`src/rtl/axi4_beat_addr_gen.sv`:
```
// Expands AXI4 AW/AR address commands into a per-beat stream (address, ID, index, LAST)
// covering FIXED, INCR and WRAP arithmetic; a reserved burst or illegal WRAP length runs as INCR.
module axi4_beat_addr_gen #(
    parameter int ADDR_WIDTH = 32,
    parameter int ID_WIDTH   = 4
) (
    input  logic                  CLK,
    input  logic                  RESET,
    input  logic [ADDR_WIDTH-1:0] CMD_ADDR,
    input  logic [7:0]            CMD_LEN,
    input  logic [2:0]            CMD_SIZE,
    input  logic [1:0]            CMD_BURST,
    input  logic [ID_WIDTH-1:0]   CMD_ID,
    input  logic                  CMD_VALID,
    output logic                  CMD_READY,
    output logic [ADDR_WIDTH-1:0] BEAT_ADDR,
    output logic [ID_WIDTH-1:0]   BEAT_ID,
    output logic [7:0]            BEAT_IDX,
    output logic                  BEAT_LAST,
    output logic                  BEAT_VALID,
    input  logic                  BEAT_READY,
    output logic                  CMD_ERR
);

    typedef enum logic [0:0] {
        ST_IDLE = 1'b0,
        ST_BUSY = 1'b1
    } state_e;

    typedef enum logic [1:0] {
        MODE_FIXED = 2'b00,
        MODE_INCR  = 2'b01,
        MODE_WRAP  = 2'b10
    } mode_e;

    localparam logic [ADDR_WIDTH-1:0] ADDR_ONE = {{(ADDR_WIDTH-1){1'b0}}, 1'b1};

    state_e                state_q, state_d;
    mode_e                 mode_q, mode_d;
    logic [ADDR_WIDTH-1:0] addr_q, addr_d;
    logic [ADDR_WIDTH-1:0] lower_q, lower_d;
    logic [ADDR_WIDTH-1:0] upper_q, upper_d;
    logic [ID_WIDTH-1:0]   id_q, id_d;
    logic [7:0]            idx_q, idx_d;
    logic [7:0]            len_q, len_d;
    logic [2:0]            size_q, size_d;
    logic                  last_q, last_d;
    logic                  err_q, err_d;

    logic                  cmd_ready_s;
    logic                  accept_s;
    logic                  wrap_len_ok_s;
    logic                  cmd_bad_s;
    mode_e                 cmd_mode_s;
    logic [ADDR_WIDTH-1:0] cmd_wrap_bytes_s;
    logic [ADDR_WIDTH-1:0] cmd_lower_s;
    logic [ADDR_WIDTH-1:0] beat_incr_s;
    logic [ADDR_WIDTH-1:0] aligned_s;
    logic [ADDR_WIDTH-1:0] next_lin_s;
    logic [ADDR_WIDTH-1:0] next_addr_s;

    // Command decode: effective burst mode, error flag and wrap window of the offered command.
    always_comb begin
        wrap_len_ok_s    = (CMD_LEN == 8'd1) || (CMD_LEN == 8'd3) ||
                           (CMD_LEN == 8'd7) || (CMD_LEN == 8'd15);
        cmd_bad_s        = 1'b0;
        cmd_mode_s       = MODE_INCR;
        case (CMD_BURST)
            2'b00: cmd_mode_s = MODE_FIXED;
            2'b01: cmd_mode_s = MODE_INCR;
            2'b10: begin
                if (wrap_len_ok_s) begin
                    cmd_mode_s = MODE_WRAP;
                end else begin
                    cmd_mode_s = MODE_INCR;
                    cmd_bad_s  = 1'b1;
                end
            end
            default: begin
                cmd_mode_s = MODE_INCR;
                cmd_bad_s  = 1'b1;
            end
        endcase
        cmd_wrap_bytes_s = (ADDR_WIDTH'(CMD_LEN) + ADDR_ONE) << CMD_SIZE;
        cmd_lower_s      = CMD_ADDR & ~(cmd_wrap_bytes_s - ADDR_ONE);
    end

    // Next beat address from the current beat: align, step, and fold back inside the wrap window.
    always_comb begin
        beat_incr_s = ADDR_ONE << size_q;
        aligned_s   = addr_q & ~(beat_incr_s - ADDR_ONE);
        next_lin_s  = aligned_s + beat_incr_s;
        case (mode_q)
            MODE_FIXED: next_addr_s = addr_q;
            MODE_WRAP:  next_addr_s = (next_lin_s == upper_q) ? lower_q : next_lin_s;
            default:    next_addr_s = next_lin_s;
        endcase
    end

    // Handshake: ready while idle, or on the final beat as it drains so commands chain without a bubble.
    always_comb begin
        if (state_q == ST_IDLE) begin
            cmd_ready_s = 1'b1;
        end else begin
            cmd_ready_s = BEAT_READY & last_q;
        end
        accept_s = CMD_VALID & cmd_ready_s;
    end

    // FSM next state and beat register updates.
    always_comb begin
        state_d = state_q;
        mode_d  = mode_q;
        addr_d  = addr_q;
        lower_d = lower_q;
        upper_d = upper_q;
        id_d    = id_q;
        idx_d   = idx_q;
        len_d   = len_q;
        size_d  = size_q;
        last_d  = last_q;
        err_d   = 1'b0;
        if (accept_s) begin
            state_d = ST_BUSY;
            mode_d  = cmd_mode_s;
            addr_d  = CMD_ADDR;
            lower_d = cmd_lower_s;
            upper_d = cmd_lower_s + cmd_wrap_bytes_s;
            id_d    = CMD_ID;
            idx_d   = 8'd0;
            len_d   = CMD_LEN;
            size_d  = CMD_SIZE;
            last_d  = (CMD_LEN == 8'd0);
            err_d   = cmd_bad_s;
        end else if ((state_q == ST_BUSY) && BEAT_READY) begin
            if (!last_q) begin
                addr_d = next_addr_s;
                idx_d  = idx_q + 8'd1;
                last_d = ((idx_q + 8'd1) == len_q);
            end else begin
                state_d = ST_IDLE;
            end
        end else begin
            state_d = state_q;
        end
    end

    // State and datapath registers with synchronous reset.
    always_ff @(posedge CLK) begin
        if (RESET) begin
            state_q <= ST_IDLE;
            mode_q  <= MODE_INCR;
            addr_q  <= {ADDR_WIDTH{1'b0}};
            lower_q <= {ADDR_WIDTH{1'b0}};
            upper_q <= {ADDR_WIDTH{1'b0}};
            id_q    <= {ID_WIDTH{1'b0}};
            idx_q   <= 8'd0;
            len_q   <= 8'd0;
            size_q  <= 3'd0;
            last_q  <= 1'b0;
            err_q   <= 1'b0;
        end else begin
            state_q <= state_d;
            mode_q  <= mode_d;
            addr_q  <= addr_d;
            lower_q <= lower_d;
            upper_q <= upper_d;
            id_q    <= id_d;
            idx_q   <= idx_d;
            len_q   <= len_d;
            size_q  <= size_d;
            last_q  <= last_d;
            err_q   <= err_d;
        end
    end

    assign CMD_READY  = cmd_ready_s;
    assign BEAT_VALID = (state_q == ST_BUSY);
    assign BEAT_ADDR  = addr_q;
    assign BEAT_ID    = id_q;
    assign BEAT_IDX   = idx_q;
    assign BEAT_LAST  = last_q;
    assign CMD_ERR    = err_q;

endmodule
```
`config.mk`:
```
export PLATFORM = asap7
export DESIGN_NAME = axi4_beat_addr_gen
export DESIGN_NICKNAME = d
export VERILOG_FILES = /design/src/rtl/axi4_beat_addr_gen.sv
export SDC_FILE = /design/constraint.sdc
export NUM_CORES = 1
export LEC_CHECK = 0
export BUFFER_PORTS_ARGS = -buffer_cell BUFx2_ASAP7_75t_R
export CAP_MARGIN = 40
export CORE_ASPECT_RATIO = 0.9
export CORE_MARGIN = 1
export CORE_UTILIZATION = 45
export CORNER = TC
export CTS_BUF_LIST = BUFx4_ASAP7_75t_R BUFx8_ASAP7_75t_R
export DETAILED_ROUTE_END_ITERATION = 8
export PLACE_DENSITY_LB_ADDON = 0.08
export SLEW_MARGIN = 10
export SYNTH_ARGS = -nofsm -noshare
export SYNTH_HDL_FRONTEND = slang
export SYNTH_SLANG_ARGS = --single-unit
```
`constraint.sdc`:
```
# times in ps, capacitances in fF
create_clock -name CLK -period 1370 [get_ports CLK]
set_clock_uncertainty 5 [all_clocks]
set_input_delay 274 -clock CLK [delete_from_list [all_inputs] [get_ports CLK]]
set_output_delay 274 -clock CLK [all_outputs]
set_load 1 [all_outputs]
```
* After elaboration in Yosys (flattened, before gate mapping)
Index checks and enable logic that the tools add are counted.
** Word-level totals
- Register bits :: 124
- Input port bits :: 53
- Output and inout port bits :: 48
- Logic and storage cells :: 69
** Cells by class
- Add/sub/neg operators :: 6
- Equality and inequality tests :: 11
- Shift-type cells :: 2
- Mux-type cells :: 16
- Bitwise logic cells :: 8
- Reductions and logical operators :: 15
** Operator list (number)
- 32-bit 2-to-1 mux :: 4
- 32-bit adder :: 2
- 32-bit bitwise AND :: 2
- 32-bit inverter :: 2
- 32-bit one-hot mux with 2 select lines :: 1
- 32-bit by 1-bit subtractor with 32-bit output (second input constant) :: 2
- 32-bit == test :: 1
- 1-bit by 3-bit << shifter with 32-bit output (first input constant) :: 1
- 9-bit by 3-bit << shifter with 32-bit output :: 1
- 8-bit by 1-bit adder with 9-bit output (second input constant) :: 1
- 8-bit by 1-bit adder with 8-bit output (second input constant) :: 1
- 8-bit by 1-bit == test with 1-bit output (second input constant) :: 1
- 8-bit by 2-bit == test with 1-bit output (second input constant) :: 1
- 8-bit by 3-bit == test with 1-bit output (second input constant) :: 1
- 8-bit by 4-bit == test with 1-bit output (second input constant) :: 1
- 8-bit == test :: 1
- 8-bit logical NOT :: 1
- 1-bit 2-to-1 mux :: 8
- 2-bit OR reduction :: 3
- 2-bit == test (second input constant) :: 2
- 2-bit logical NOT :: 2
- 2-bit one-hot mux with 2 select lines :: 1
- 2-bit AND reduction :: 2
- 2-bit nonzero test :: 2
- other kinds (10) :: 14

* Longest topological paths before layout
Gate-level depths: netlist of run 1.
- Depth in word-level cells :: 11
- Gate-level depth with buffers :: 20
- Gate-level depth less buffers :: 17

* Worst setup path after synthesis of run 1
OpenSTA, ideal clock, no wires.
- Kind :: input -> register
- Start point :: in CMD_SIZE[0]
- End point :: reg upper_q[18]
- Library setup time :: 6.8 ps
- Data arrival time :: 811.6 ps
- Data required time :: 1358.2 ps
- Slack :: 546.7 ps
- Stages :: 19
- Buffers on the path :: 3
- Cell sequence :: BUFx3 -> INVx1 -> AOI211x1 -> OR4x1 -> BUFx2 -> XOR2x2 -> NAND2x1 -> FAx1 -> INVx1 -> AOI21x1 -> OR3x1 -> OA211x2 -> AO21x1 -> AO21x1 -> AO32x1 -> BUFx6f -> AND5x1 -> OR5x1 -> OA211x2
** On the way
- Cells in the longest elaborated chain, start to end :: 5
** RTL lines
- start: declaration :: RTL line 11 : input logic [2:0] CMD_SIZE,
- 9-bit by 3-bit << shifter with 32-bit output * :: RTL line 84 : cmd_wrap_bytes_s = (ADDR_WIDTH'(CMD_LEN) + ADDR_ONE) << CMD_SIZE;
- 32-bit by 1-bit subtractor with 32-bit output :: RTL line 85 : cmd_lower_s = CMD_ADDR & ~(cmd_wrap_bytes_s - ADDR_ONE);
- 32-bit inverter :: RTL line 85
- 32-bit bitwise AND :: RTL line 85
- 32-bit adder * :: RTL line 128 : upper_d = cmd_lower_s + cmd_wrap_bytes_s;
- end signal: assignment :: RTL line 155 : upper_q <= {ADDR_WIDTH{1'b0}};
- end signal: assignment :: RTL line 167 : upper_q <= upper_d;
- end: declaration :: RTL line 42 : logic [ADDR_WIDTH-1:0] upper_q, upper_d;
Mark *: on every way between the ends. The rest lies on a longest branch, timed or not.
A chain may end at the register's enable or synchronous reset.

* Worst setup path after layout of run 1
Ends and elaborated chain as after synthesis.

==> results by group, run 1 <==
STA
  – Setup violators final: 0
  – Worst slew pin tran: roughly 250 ps
  – Final Hold Viols: 0
  – Total negative slack: 0 ps
  – Crit share post-route: roughly two thirds
  – Highest Clock Rate: roughly 1.1 GHz
  – Slew margin rel.: 23.1%
  – RSZ-0062 raised after global routing: no
  – Final Max Slew Viols: 0
  – Post-layout worst setup margin: 484 ps
  – Min Tclk post-route: roughly 890 ps

Synth
  – Seq/Total Area, Yosys: 22.5%
  – Cell taking the most area after synthesis: DFFHQNx1
  – XOR/XNOR share of the synthesized area: under 10%
  – Top-area cell type share of the netlist area: 22.5%
  – Syn Area/Cell: ~0.12 sq um
  – Complex-gate fraction of the synthesized area: between 30% and 40%
  – Cells after synthesis: around 1300
  – Simple-gate portion of the synthesized area: 29.4%
  – Synth warnings: 1
  – Synth top area cells: DFFHQNx1 (23%), XNOR2x2 (5.7%), AO21x1 (5.0%), NAND2x1 (4.8%), AND3x1 (4.7%)
  – Synth Cell Area: 160 sq um
  – Largest family of logic cells by synthesized area: compound AO/OA/AOI/OAI gates
  – Area share of fa/ha/maj cells after synthesis: less than 1%
  – Top FF cell, synth: DFFHQNx1
  – Yosys cell types: 54
  – Post-synth net total: approximately 1400
  – Synthesis-stage register bit count: roughly 120
  – Synth async-reset ratio: 0%

Finish
  – Most common cell after layout, fill and taps aside: INVx1
  – Diode count: 0
  – NumNets Final: about 1400
  – P&R area growth vs syn: 4.75%
  – Post-route insts no fill: around 1500
  – Commonest cells after routing, fill and taps aside: INVx1 (134), DFFHQNx1 (124), BUFx2 (100)
  – Share of layout cells above drive strength 1: approximately 33%

Route
  – Routed len/inst: between 2 and 3 microns
  – DR pass1 iterations: 4
  – Via density: around 8.7
  – Initial drt markers: 302
  – M3 Routed Length: between 1500 and 2000 microns
  – Final ANT Viol Nets: 0
  – Residual DRC: 0
  – M2 wire length: between 1500 and 2000 microns
  – M4 wire length: a little over 400 microns
  – Vias: around 13000
  – Post-Route WL: ~4400 microns

Floorplan
  – Io pins: about 100
  – Core outline area: around 350 sq um
  – Initial Utilization: 45.3%
  – Die X: roughly 22 microns
  – Core Rows: 66
  – Full die area: 436 sq um
  – Die height: roughly 20 microns

Run
  – Max-cap violations: 0

Place
  – HPWL after detailed placement: approximately 3300 microns
  – DP Worst Slack: 411 ps
  – RD Place Congestion: ~0.58
  – IO buf count: 100
  – Post-Place Cells: between 1000 and 1500

Clock network
  – CTS max path bufs: 2
  – Cell at the root of the clock tree: BUFx4
  – # H-tree levels: 4
  – Clock-pin slew on the worst setup and hold paths: 18 ps
  – Post-CTS setup buffers: 0
  – Hold buffers post-CTS: 0
  – Post_cts resized: 0
  – Number of CTS-inserted buffers: 17
  – Clock latency on the worst-skew pair: between 80 and 90 ps
  – Clock Sinks: ~120
  – CTS tree: built

Worst hold path
  – HP Class: reg2reg

Setup path
  – Setup CP Type: in2reg
  – WP buf/inv: 2
  – CP startpoint kind: primary input
  – CP top delay family: compound AO/OA/AOI/OAI gates
  – Critical path arrival: ~950 ps
  – Crit end category: flop
  – CP peak stage delay: roughly 63 ps
  – Worst path slowest cell: AO32x1
  – CP Max Fanout: 29
  – Critical-path cell list: BUFx2 > NOR2x1 > AO32x1 > OR4x1 > XOR2x2 > NAND2x1 > FAx1 > INVx1 > AOI21x1 > OR3x1 > OA211x2 > AO21x1 > AO21x1 > AO32x1 > AND5x1 > OR5x1 > OA211x2
  – WP data required: ~1400 ps

Global routing
  – Vias in the first global route: 11200
  – Grt total ovfl: 0
  – Total track usage: between 10% and 20%
  – Largest net degree at the start of global routing: 48
  – First-pass GRT wire length: between 6000 and 7000 microns

Pwr
  – Pleak: ~0.14 uW
  – Power Density: ~1900 mW/mm^2
  – Total power: about 330 uW
  – Worst ir drop on vdd: between 0.6 and 0.7 mV

Run status
  – Outcome: complete, no violations
through the flow:
| step | hold WS [ps] | utilization [%] | instance area (sq um) |
|---|---|---|---|
| after floorplan | 44.3 | - | 160 |
| after CTS | 49.4 | 47.5 | 168 |
| after global routing | 50.7 | 47.5 | 168 |
| after global placement | 48.3 | 46.1 | 163 |
| after detailed placement | 49.1 | 46.1 | 163 |
| final | 48.7 | 47.5 | 168 |
layout make-up:
cell class / count / area, sq um
multi-input cells: 986 / 110
repair buffers: 104 / 7.70
inverters: 137 / 6.05
well taps: 132 / 3.85
clock inverters: 15 / 1.84
clock buffers: 17 / 2.90
flip-flops and latches: 124 / 36.2
fillers: 1937 / 186
registers in the layout (all words and copies together), names as in the netlist:
| signal | cells |
|---|---|
| CMD_ERR | 1 |
| upper_q | 32 |
| lower_q | 32 |
| BEAT_LAST | 1 |
| BEAT_VALID | 1 |
| len_q | 8 |
| BEAT_ID | 4 |
| BEAT_ADDR | 32 |
| mode_q | 2 |
| size_q | 3 |
| BEAT_IDX | 8 |
report_power, final:
group	internal, uW	switching [uW]
clock	46.5	51.6
combinational	48.2	53.1
sequential	117	9.36
total	212	114
kinds of logic after synthesis:
logic type / after synthesis
buffers and inverters: 239
XOR/XNOR: 73
adder cells (fa/ha/maj): 2
AO/OA/AOI/OAI: 415
flip-flops: 124
AND/OR/NAND/NOR: 496
per-layer routing:
metal  up-vias  track usage [%]  part of all wire (%)
M6           0                0                     0
M7           -                0                     0
M1        4918                -                     -
M2        7420             31.8                    45
M5           0             2.09                   1.9
M3         827             21.6                    44
M4          88             2.77                   9.5
path summary, 6_finish.rpt:
check	from	to	slack [ps]	cells past startpoint
max reg2reg	size_q[2]	BEAT_ADDR[30]	607	11
min	lower_q[2]	lower_q[2]	49	1
min reg2reg	lower_q[2]	lower_q[2]	49	1
max	CMD_SIZE[0]	upper_q[18]	484	17
synth_stat cells, drive strengths merged (5+ instances only):
cell	number
AND4	31
NOR3	14
OAI21	33
AO221	15
BUF	102
AND3	87
DFFHQN	124
OA31	16
AOI21	33
OR5	20
AND2	64
OR3	51
AO32	44
OA211	50
AOI211	8
NAND2	88
NOR2	66
OR2	27
AO21	91
INV	137
OAI22	15
AOI22	9
XOR2	14
AO211	7
OR4	28
NAND3	5
AND5	15
AO22	24
XNOR2	59
OA21	59
worst register-to-register path: cells and delay by family, from the launching register on:
family                    cells  stage delay (ps)
buffers and inverters         1               57
DFF                           1              102
and+or+nand+nor               4              319
xor gates and xnor gates      2               82
AOI/OAI and AO/OA             4              186
(Power assumes the default switching activity.)
==> run 2: changes to the inputs <==
clock period = 760 ps   (was 1370 ps; I/O delays follow)
==> run 2 against run 1 <==
Total power increased by 80%. Non-clock buffer count increased by 25. Critical path depth is 5 lower. Core utilization rose by 0.63 points. Sequential power rose by 79%. First-iteration DRC count up 8.3%. Sequential share of layout area shrank 0.28 points. Register-to-register slack got worse by 520 ps. Sequential cell count did not move. Cell count increased by 1.6%. Largest power group unchanged. Combinational power increased by 85%.
==> results by group, run 2 (synthesized netlist as in run 1, its figures left out) <==
Clock network
  – Clock latency on the worst-skew pair: 82 ps (about the same)
  – Clock-pin slew on the worst setup and hold paths: 18 ps (about the same)
  – Hold buffers post-CTS: 0 (unchanged)
  – Clock Sinks: 124 (unchanged)
  – Cell at the root of the clock tree: BUFx4
  – Post_cts resized: 0 (unchanged)
  – Post-CTS setup buffers: 0 (unchanged)
  – Number of CTS-inserted buffers: 17 (unchanged)
  – # H-tree levels: 4 (unchanged)
  – CTS max path bufs: 2 (unchanged)
  – CTS tree: built

Run
  – Max-cap violations: 0 (unchanged)

Setup path
  – Crit end category: flop
  – CP startpoint kind: flop
  – Setup CP Type: reg2reg
  – Critical path arrival: 736 ps (-217 ps)
  – WP data required: 822 ps (-614 ps)
  – CP Max Fanout: 12 (-59%)

Route
  – Vias: 13200 (-0.54%)
  – Residual DRC: 0 (unchanged)
  – Via density: 8.56 (-2.1%)
  – Post-Route WL: 4390 microns (+0.30%)
  – DR pass1 iterations: 4 (unchanged)
  – Routed len/inst: 2.85 microns (-1.3%)
  – Initial drt markers: 327 (+8.3%)
  – Final ANT Viol Nets: 0 (unchanged)

Pwr
  – Pleak: 0.144 uW (+2.7%)
  – Worst ir drop on vdd: 1.70 mV (+160%)
  – Total power: 588 uW (+80%)
  – Power Density: 3450 mW/mm^2 (+78%)

STA
  – Final Max Slew Viols: 0 (unchanged)
  – Worst hold margin: 50.7 ps (+2.06 ps)
  – Highest Clock Rate: 1.49 GHz
  – Total negative slack: 0 ps (unchanged)
  – Worst slew pin tran: 222 ps (-24.3 ps)
  – RSZ-0062 raised after global routing: no
  – Min Tclk post-route: between 600 and 700 ps
  – Setup violators final: 0 (unchanged)
  – Final Hold Viols: 0 (unchanged)
  – Slew margin rel.: 30.7% (+7.6 points)
  – Crit share post-route: between 80% and 90%
  – Post-layout worst setup margin: 86.7 ps (-397 ps)

Finish
  – Commonest cells after routing, fill and taps aside: INVx1 (134), DFFHQNx1 (124), BUFx2 (100)
  – Post-route insts no fill: 1539 (+1.6%)
  – P&R area growth vs syn: 6.14%
  – Fill cell count: 1940 (+0.15%)
  – NumNets Final: 1449 (+1.8%)
  – Share of layout cells above drive strength 1: 33.9% (+1.1 points)
  – Most common cell after layout, fill and taps aside: INVx1
  – Diode count: 0 (unchanged)

Global routing
  – First-pass GRT wire length: 6480 microns (+0.19%)
  – Vias in the first global route: 11300 (+1.2%)
  – Grt total ovfl: 0 (unchanged)
  – Largest net degree at the start of global routing: 68 (+42%)
  – Total track usage: 12.0% (+0.034 points)

Place
  – IO buf count: 100 (unchanged)
  – Post-Place Cells: 1508 (+1.7%)
  – RD Place Congestion: 0.590 (+1.6%)
  – HPWL after detailed placement: 3360 microns (+2.0%)
  – DP Worst Slack: 17.0 ps (-394 ps)

Floorplan
  – Full die area: 436 sq um (unchanged)
  – Io pins: 101 (unchanged)
  – Core Rows: 66 (unchanged)
  – Die X: 21.9 microns (unchanged)
  – Die height: 19.9 microns (unchanged)
  – Initial Utilization: 45.3% (unchanged)
  – Core outline area: 354 sq um (unchanged)

Worst hold path
  – HP Class: reg2reg

Run status
  – Outcome: complete, no violations
==> run 2: cell types whose count changed in the layout (fill, tap and decap cells not counted), moves of 2 or more <==
| cell | before | now |
|---|---|---|
| INVx5 | 2 | 4 |
| INVx4 | 4 | 1 |
| BUFx3 | 3 | 26 |
| INVx6 | 3 | 0 |
==> run 2: final cells by class <==
| cell class | count | area [sq um] | area share (%) |
|---|---|---|---|
| well taps | 132 | 3.85 | 2.26 |
| flip-flops and latches | 124 | 36.2 | 21.2 |
| inverters | 137 | 6.05 | 3.55 |
| clock buffers | 18 | 3.08 | 1.81 |
| repair buffers | 129 | 10.1 | 5.91 |
| clock inverters | 13 | 1.53 | 0.899 |
| multi-input cells | 986 | 110 | 64.3 |
==> run 2: per-stage QoR <==
step	instance area, sq um	util (%)
2_1_floorplan	160	-
3_3_place_gp	166	46.7
3_5_place_dp	166	46.8
4_1_cts	170	48.1
5_1_grt	170	48.1
6_report	170	48.1
==> run 2: where the power goes <==
part | switching, uW | total (uW) | internal [uW]
clock network | 88.7 | 174 | 85.7
logic | 97.6 | 187 | 89.5
registers | 15.5 | 227 | 211
==> run 2: layer usage <==
| metal | up-vias | wire [microns] | global-route usage, % |
|---|---|---|---|
| M7 | - | 0 | 0 |
| M6 | 0 | 0 | 0 |
| M3 | 803 | 1980 | 22.1 |
| M2 | 7324 | 1900 | 31.1 |
| M1 | 4966 | - | - |
| M4 | 88 | 432 | 3.01 |
| M5 | 0 | 77 | 1.98 |
==> run 2: final timing paths <==
path	startpoint	endpoint	slack [ps]	cells after the start
setup / recovery	size_q[0]	BEAT_ADDR[30]	87	12
setup reg to reg	size_q[0]	BEAT_ADDR[30]	87	12
hold reg to reg	upper_q[9]	upper_q[9]	51	1
hold / removal	upper_q[9]	upper_q[9]	51	1
==> run 2: worst max-delay path, stage by stage (launching register included) <==
cell and delay [ps]:
DFFHQNx1 84, AOI21x1 36, AOI21x1 14, OR5x1 65
OAI21x1 59, AND3x1 59, XNOR2x2 42, XNOR2x2 37
AO221x1 30, OR5x1 85, NOR2x1 69, AO22x1 43
AO22x2 23
==> run 3: changes to the inputs <==
ABC_AREA = 1   (was unset)
MAX_ROUTING_LAYER = M5   (was unset)
==> run 3 against run 2 <==
Total power up 7.8%. Cell count increased by 22%. Worst hold slack worse by 1.6 ps. Sequential share of layout area is 2.9 points lower. Die area up 13%. Clock-buffer cell count grew 2. Clock power up 6%. Global-route usage rose by 3.3 points. Critical path type unchanged. Largest cell class unchanged. Largest power group unchanged. Highest routed layer unchanged.
==> results by group, run 3 <==
STA
  – Setup violators final: 0 (unchanged)
  – Highest Clock Rate: 1.43 GHz (-3.7%)
  – Final Hold Viols: 0 (unchanged)
  – Crit share post-route: 92.0% (+3.4 points)
  – Final Max Slew Viols: 0 (unchanged)
  – Min Tclk post-route: 699 ps (+26.1 ps)
  – Worst slew pin tran: 218 ps (-3.87 ps)
  – RSZ-0062 raised after global routing: no
  – Worst hold margin: 49.1 ps (-1.61 ps)
  – Slew margin rel.: 31.9% (+1.2 points)
  – Total negative slack: 0 ps (unchanged)

Setup path
  – Worst path slowest cell: DFFHQNx1
  – Setup CP Type: reg2reg
  – R2R Setup Slk: 61 ps (-26 ps)
  – Critical-path cell list: BUFx3 > NOR2x2 > NAND2x1 > AOI21x1 > NAND2x2 > OAI21x1 > NAND2x2 > OAI21x1 > NAND3x1 > NAND2x1 > NAND2x1 > NAND2x1 > AOI21x1 > NAND2x1 > NOR2x1 > INVx2 > NOR2x2 > AOI21x1 > OAI21x1 > NAND2x1 > OAI21x1 > AOI21x1
  – WP data required: 816 ps (-6 ps)
  – CP Max Fanout: 15 (+3)
  – Crit end category: flop
  – Most used cell, CP: NAND2x1
  – Critical path arrival: 755 ps (+20 ps)
  – CP startpoint kind: flop
  – CP peak stage delay: 95 ps (+11 ps)

Route
  – Via density: 7.59 (-11%)
  – Vias: 14300 (+8.2%)
  – DR pass1 iterations: 4 (unchanged)
  – Residual DRC: 0 (unchanged)
  – Post-Route WL: 4800 microns (+9.4%)
  – Routed len/inst: 2.55 microns (-10%)
  – Final ANT Viol Nets: 0 (unchanged)
  – Initial drt markers: 211 (-35%)

Synth
  – Cell taking the most area after synthesis: DFFHQNx1
  – Synthesis-stage register bit count: 124 (unchanged)
  – Synth warnings: 1 (unchanged)
  – Synth async-reset ratio: 0% (unchanged)
  – Syn Area/Cell: 0.112 sq um (-6.2%)
  – Top FF cell, synth: DFFHQNx1
  – Commonest cells post-synth: INVx1 (259), NAND2x1 (210), AOI21x1 (189), OAI21x1 (154), NOR2x1 (149)
  – Synth Cell Area: 184 sq um (+15%)
  – Seq/Total Area, Yosys: 19.6% (-2.9 points)
  – Top-count cell post-synth: INVx1
  – Top-area cell type share of the netlist area: 19.6% (-2.9 points)
  – Synth top area cells: DFFHQNx1 (20%), AOI21x1 (12%), NAND2x1 (10%), OAI21x1 (9.8%), NOR2x1 (7.1%)
  – Cells after synthesis: 1650 (+22%)
  – Post-synth net total: 1704 (+21%)
  – Yosys cell types: 39 (-28%)

Clock network
  – CTS max path bufs: 2 (unchanged)
  – # H-tree levels: 4 (unchanged)
  – Post-CTS setup buffers: 0 (unchanged)
  – Number of CTS-inserted buffers: 17 (unchanged)
  – Clock-pin slew on the worst setup and hold paths: 18 ps (about the same)
  – Post_cts resized: 0 (unchanged)
  – CTS tree: built
  – Clock Sinks: 124 (unchanged)
  – Hold buffers post-CTS: 0 (unchanged)
  – Clock latency on the worst-skew pair: 67 ps (-15 ps)
  – Cell at the root of the clock tree: BUFx8

Global routing
  – Largest net degree at the start of global routing: 45 (-34%)
  – Grt total ovfl: 0 (unchanged)
  – Total track usage: 15.3% (+3.3 points)
  – Vias in the first global route: 12700 (+12%)
  – First-pass GRT wire length: 7200 microns (+11%)

Floorplan
  – Full die area: 494 sq um (+13%)
  – Core Rows: 70 (+6.1%)
  – Io pins: 101 (unchanged)
  – Die height: 21.2 microns (+6.4%)
  – Core outline area: 402 sq um (+14%)
  – Initial Utilization: 45.8% (+0.45 points)
  – Die X: 23.3 microns (+6.4%)

Finish
  – FF/Latch Area: 36.2 sq um (unchanged)
  – Multi-input gate area: 130 sq um (+19%)
  – Fill cell count: 2292 (+18%)
  – P&R area growth vs syn: 7.02%
  – NumNets Final: 1781 (+23%)
  – Commonest cells after routing, fill and taps aside: INVx1 (259), NAND2x1 (210), AOI21x1 (189)
  – Share of layout cells above drive strength 1: 20.1% (-14 points)
  – Finished Core Util: 49.0% (+0.88 points)
  – Most common cell after layout, fill and taps aside: INVx1
  – Diode count: 0 (unchanged)

Pwr
  – Comb pwr share: 34.7% (+2.9 points)
  – Worst ir drop on vdd: 1.59 mV (-6.8%)
  – Power Density: 3220 mW/mm^2 (-6.8%)
  – Cell Int Power: 390 uW (+0.82%)
  – Switching share of power: 38.5% (+4.2 points)
  – Clock power frac: 29.1% (-0.5 points)
  – Flop pwr share: 36.2% (-2.4 points)
  – Psw: 244 uW (+21%)
  – Pleak: 0.161 uW (+12%)

Worst hold path
  – HP Class: reg2reg

Run status
  – Outcome: complete, no violations

Place
  – HPWL after detailed placement: 3850 microns (+14%)
  – RD Place Congestion: 0.656 (+11%)
  – IO buf count: 100 (unchanged)

Run
  – Max-cap violations: 0 (unchanged)
==> run 3: cell count changes in the layout (fill, tap and decap cells not counted), moves of 42 or more <==
cell and change:
OAI21x1 +121, AOI21x1 +156, XNOR2x2 -50, AO21x1 -42, INVx1 +125, NAND2x1 +122
NAND3x1 +56, NOR2x1 +83, OA211x2 -49
==> run 3: final timing paths <==
kind	to	startpoint	cells past startpoint
min	lower_q[2]	lower_q[2]	1
max reg2reg	BEAT_ADDR[4]	size_q[2]	22
max	BEAT_ADDR[4]	size_q[2]	22
min reg2reg	lower_q[2]	lower_q[2]	1
==> run 3: worst max-delay path, delay by kind of cell, from the launching register on <==
kind | cells | cell delay [ps]
DFF | 1 | 95
and+or+nand+nor | 12 | 306
buffers and inverters | 2 | 58
AOI/OAI and AO/OA | 8 | 207
==> run 3: metal layers <==
layer | up-vias | global-route usage, % | wire, microns
M6 | 0 | - | 0
M2 | 7914 | 31.2 | 2190
M7 | - | - | 0
M4 | 83 | 2.78 | 358
M3 | 667 | 21.7 | 2180
M1 | 5597 | - | -
M5 | 0 | 1.70 | 70
==> run 3: cells by family after synthesis <==
family / synth area share, %
flip-flops: 19.6
AND/OR/NAND/NOR: 34.3
buffers and inverters: 9.48
XOR/XNOR: 4.37
AO/OA/AOI/OAI: 32.1
adder cells (fa/ha/maj): 0.111
==> run 3: stage by stage <==
step	power [uW]	cells	instance area [sq um]	worst slack [ps]
final	634	1880	197	60.7
after global routing	655	1880	197	30.5
after CTS	636	1880	197	63.3
after detailed placement	455	1848	192	41.2
after global placement	453	1847	192	47.9
after floorplan	417	1650	184	85.7
==> run 3: area by class of cell <==
cell class	count	share of cell area [%]
clock buffers	20	1.74
inverters	272	6.14
multi-input cells	1191	66.2
flip-flops and latches	124	18.4
repair buffers	121	4.81
well taps	140	2.07
clock inverters	12	0.651
==> run 3: power by group through the flow <==
stage,clock (uW),sequential (uW),combinational (uW)
after floorplan,0,231,186
after global placement,0,235,218
after detailed placement,0,236,220
after CTS,187,229,220
after global routing,194,230,231
final,185,229,220
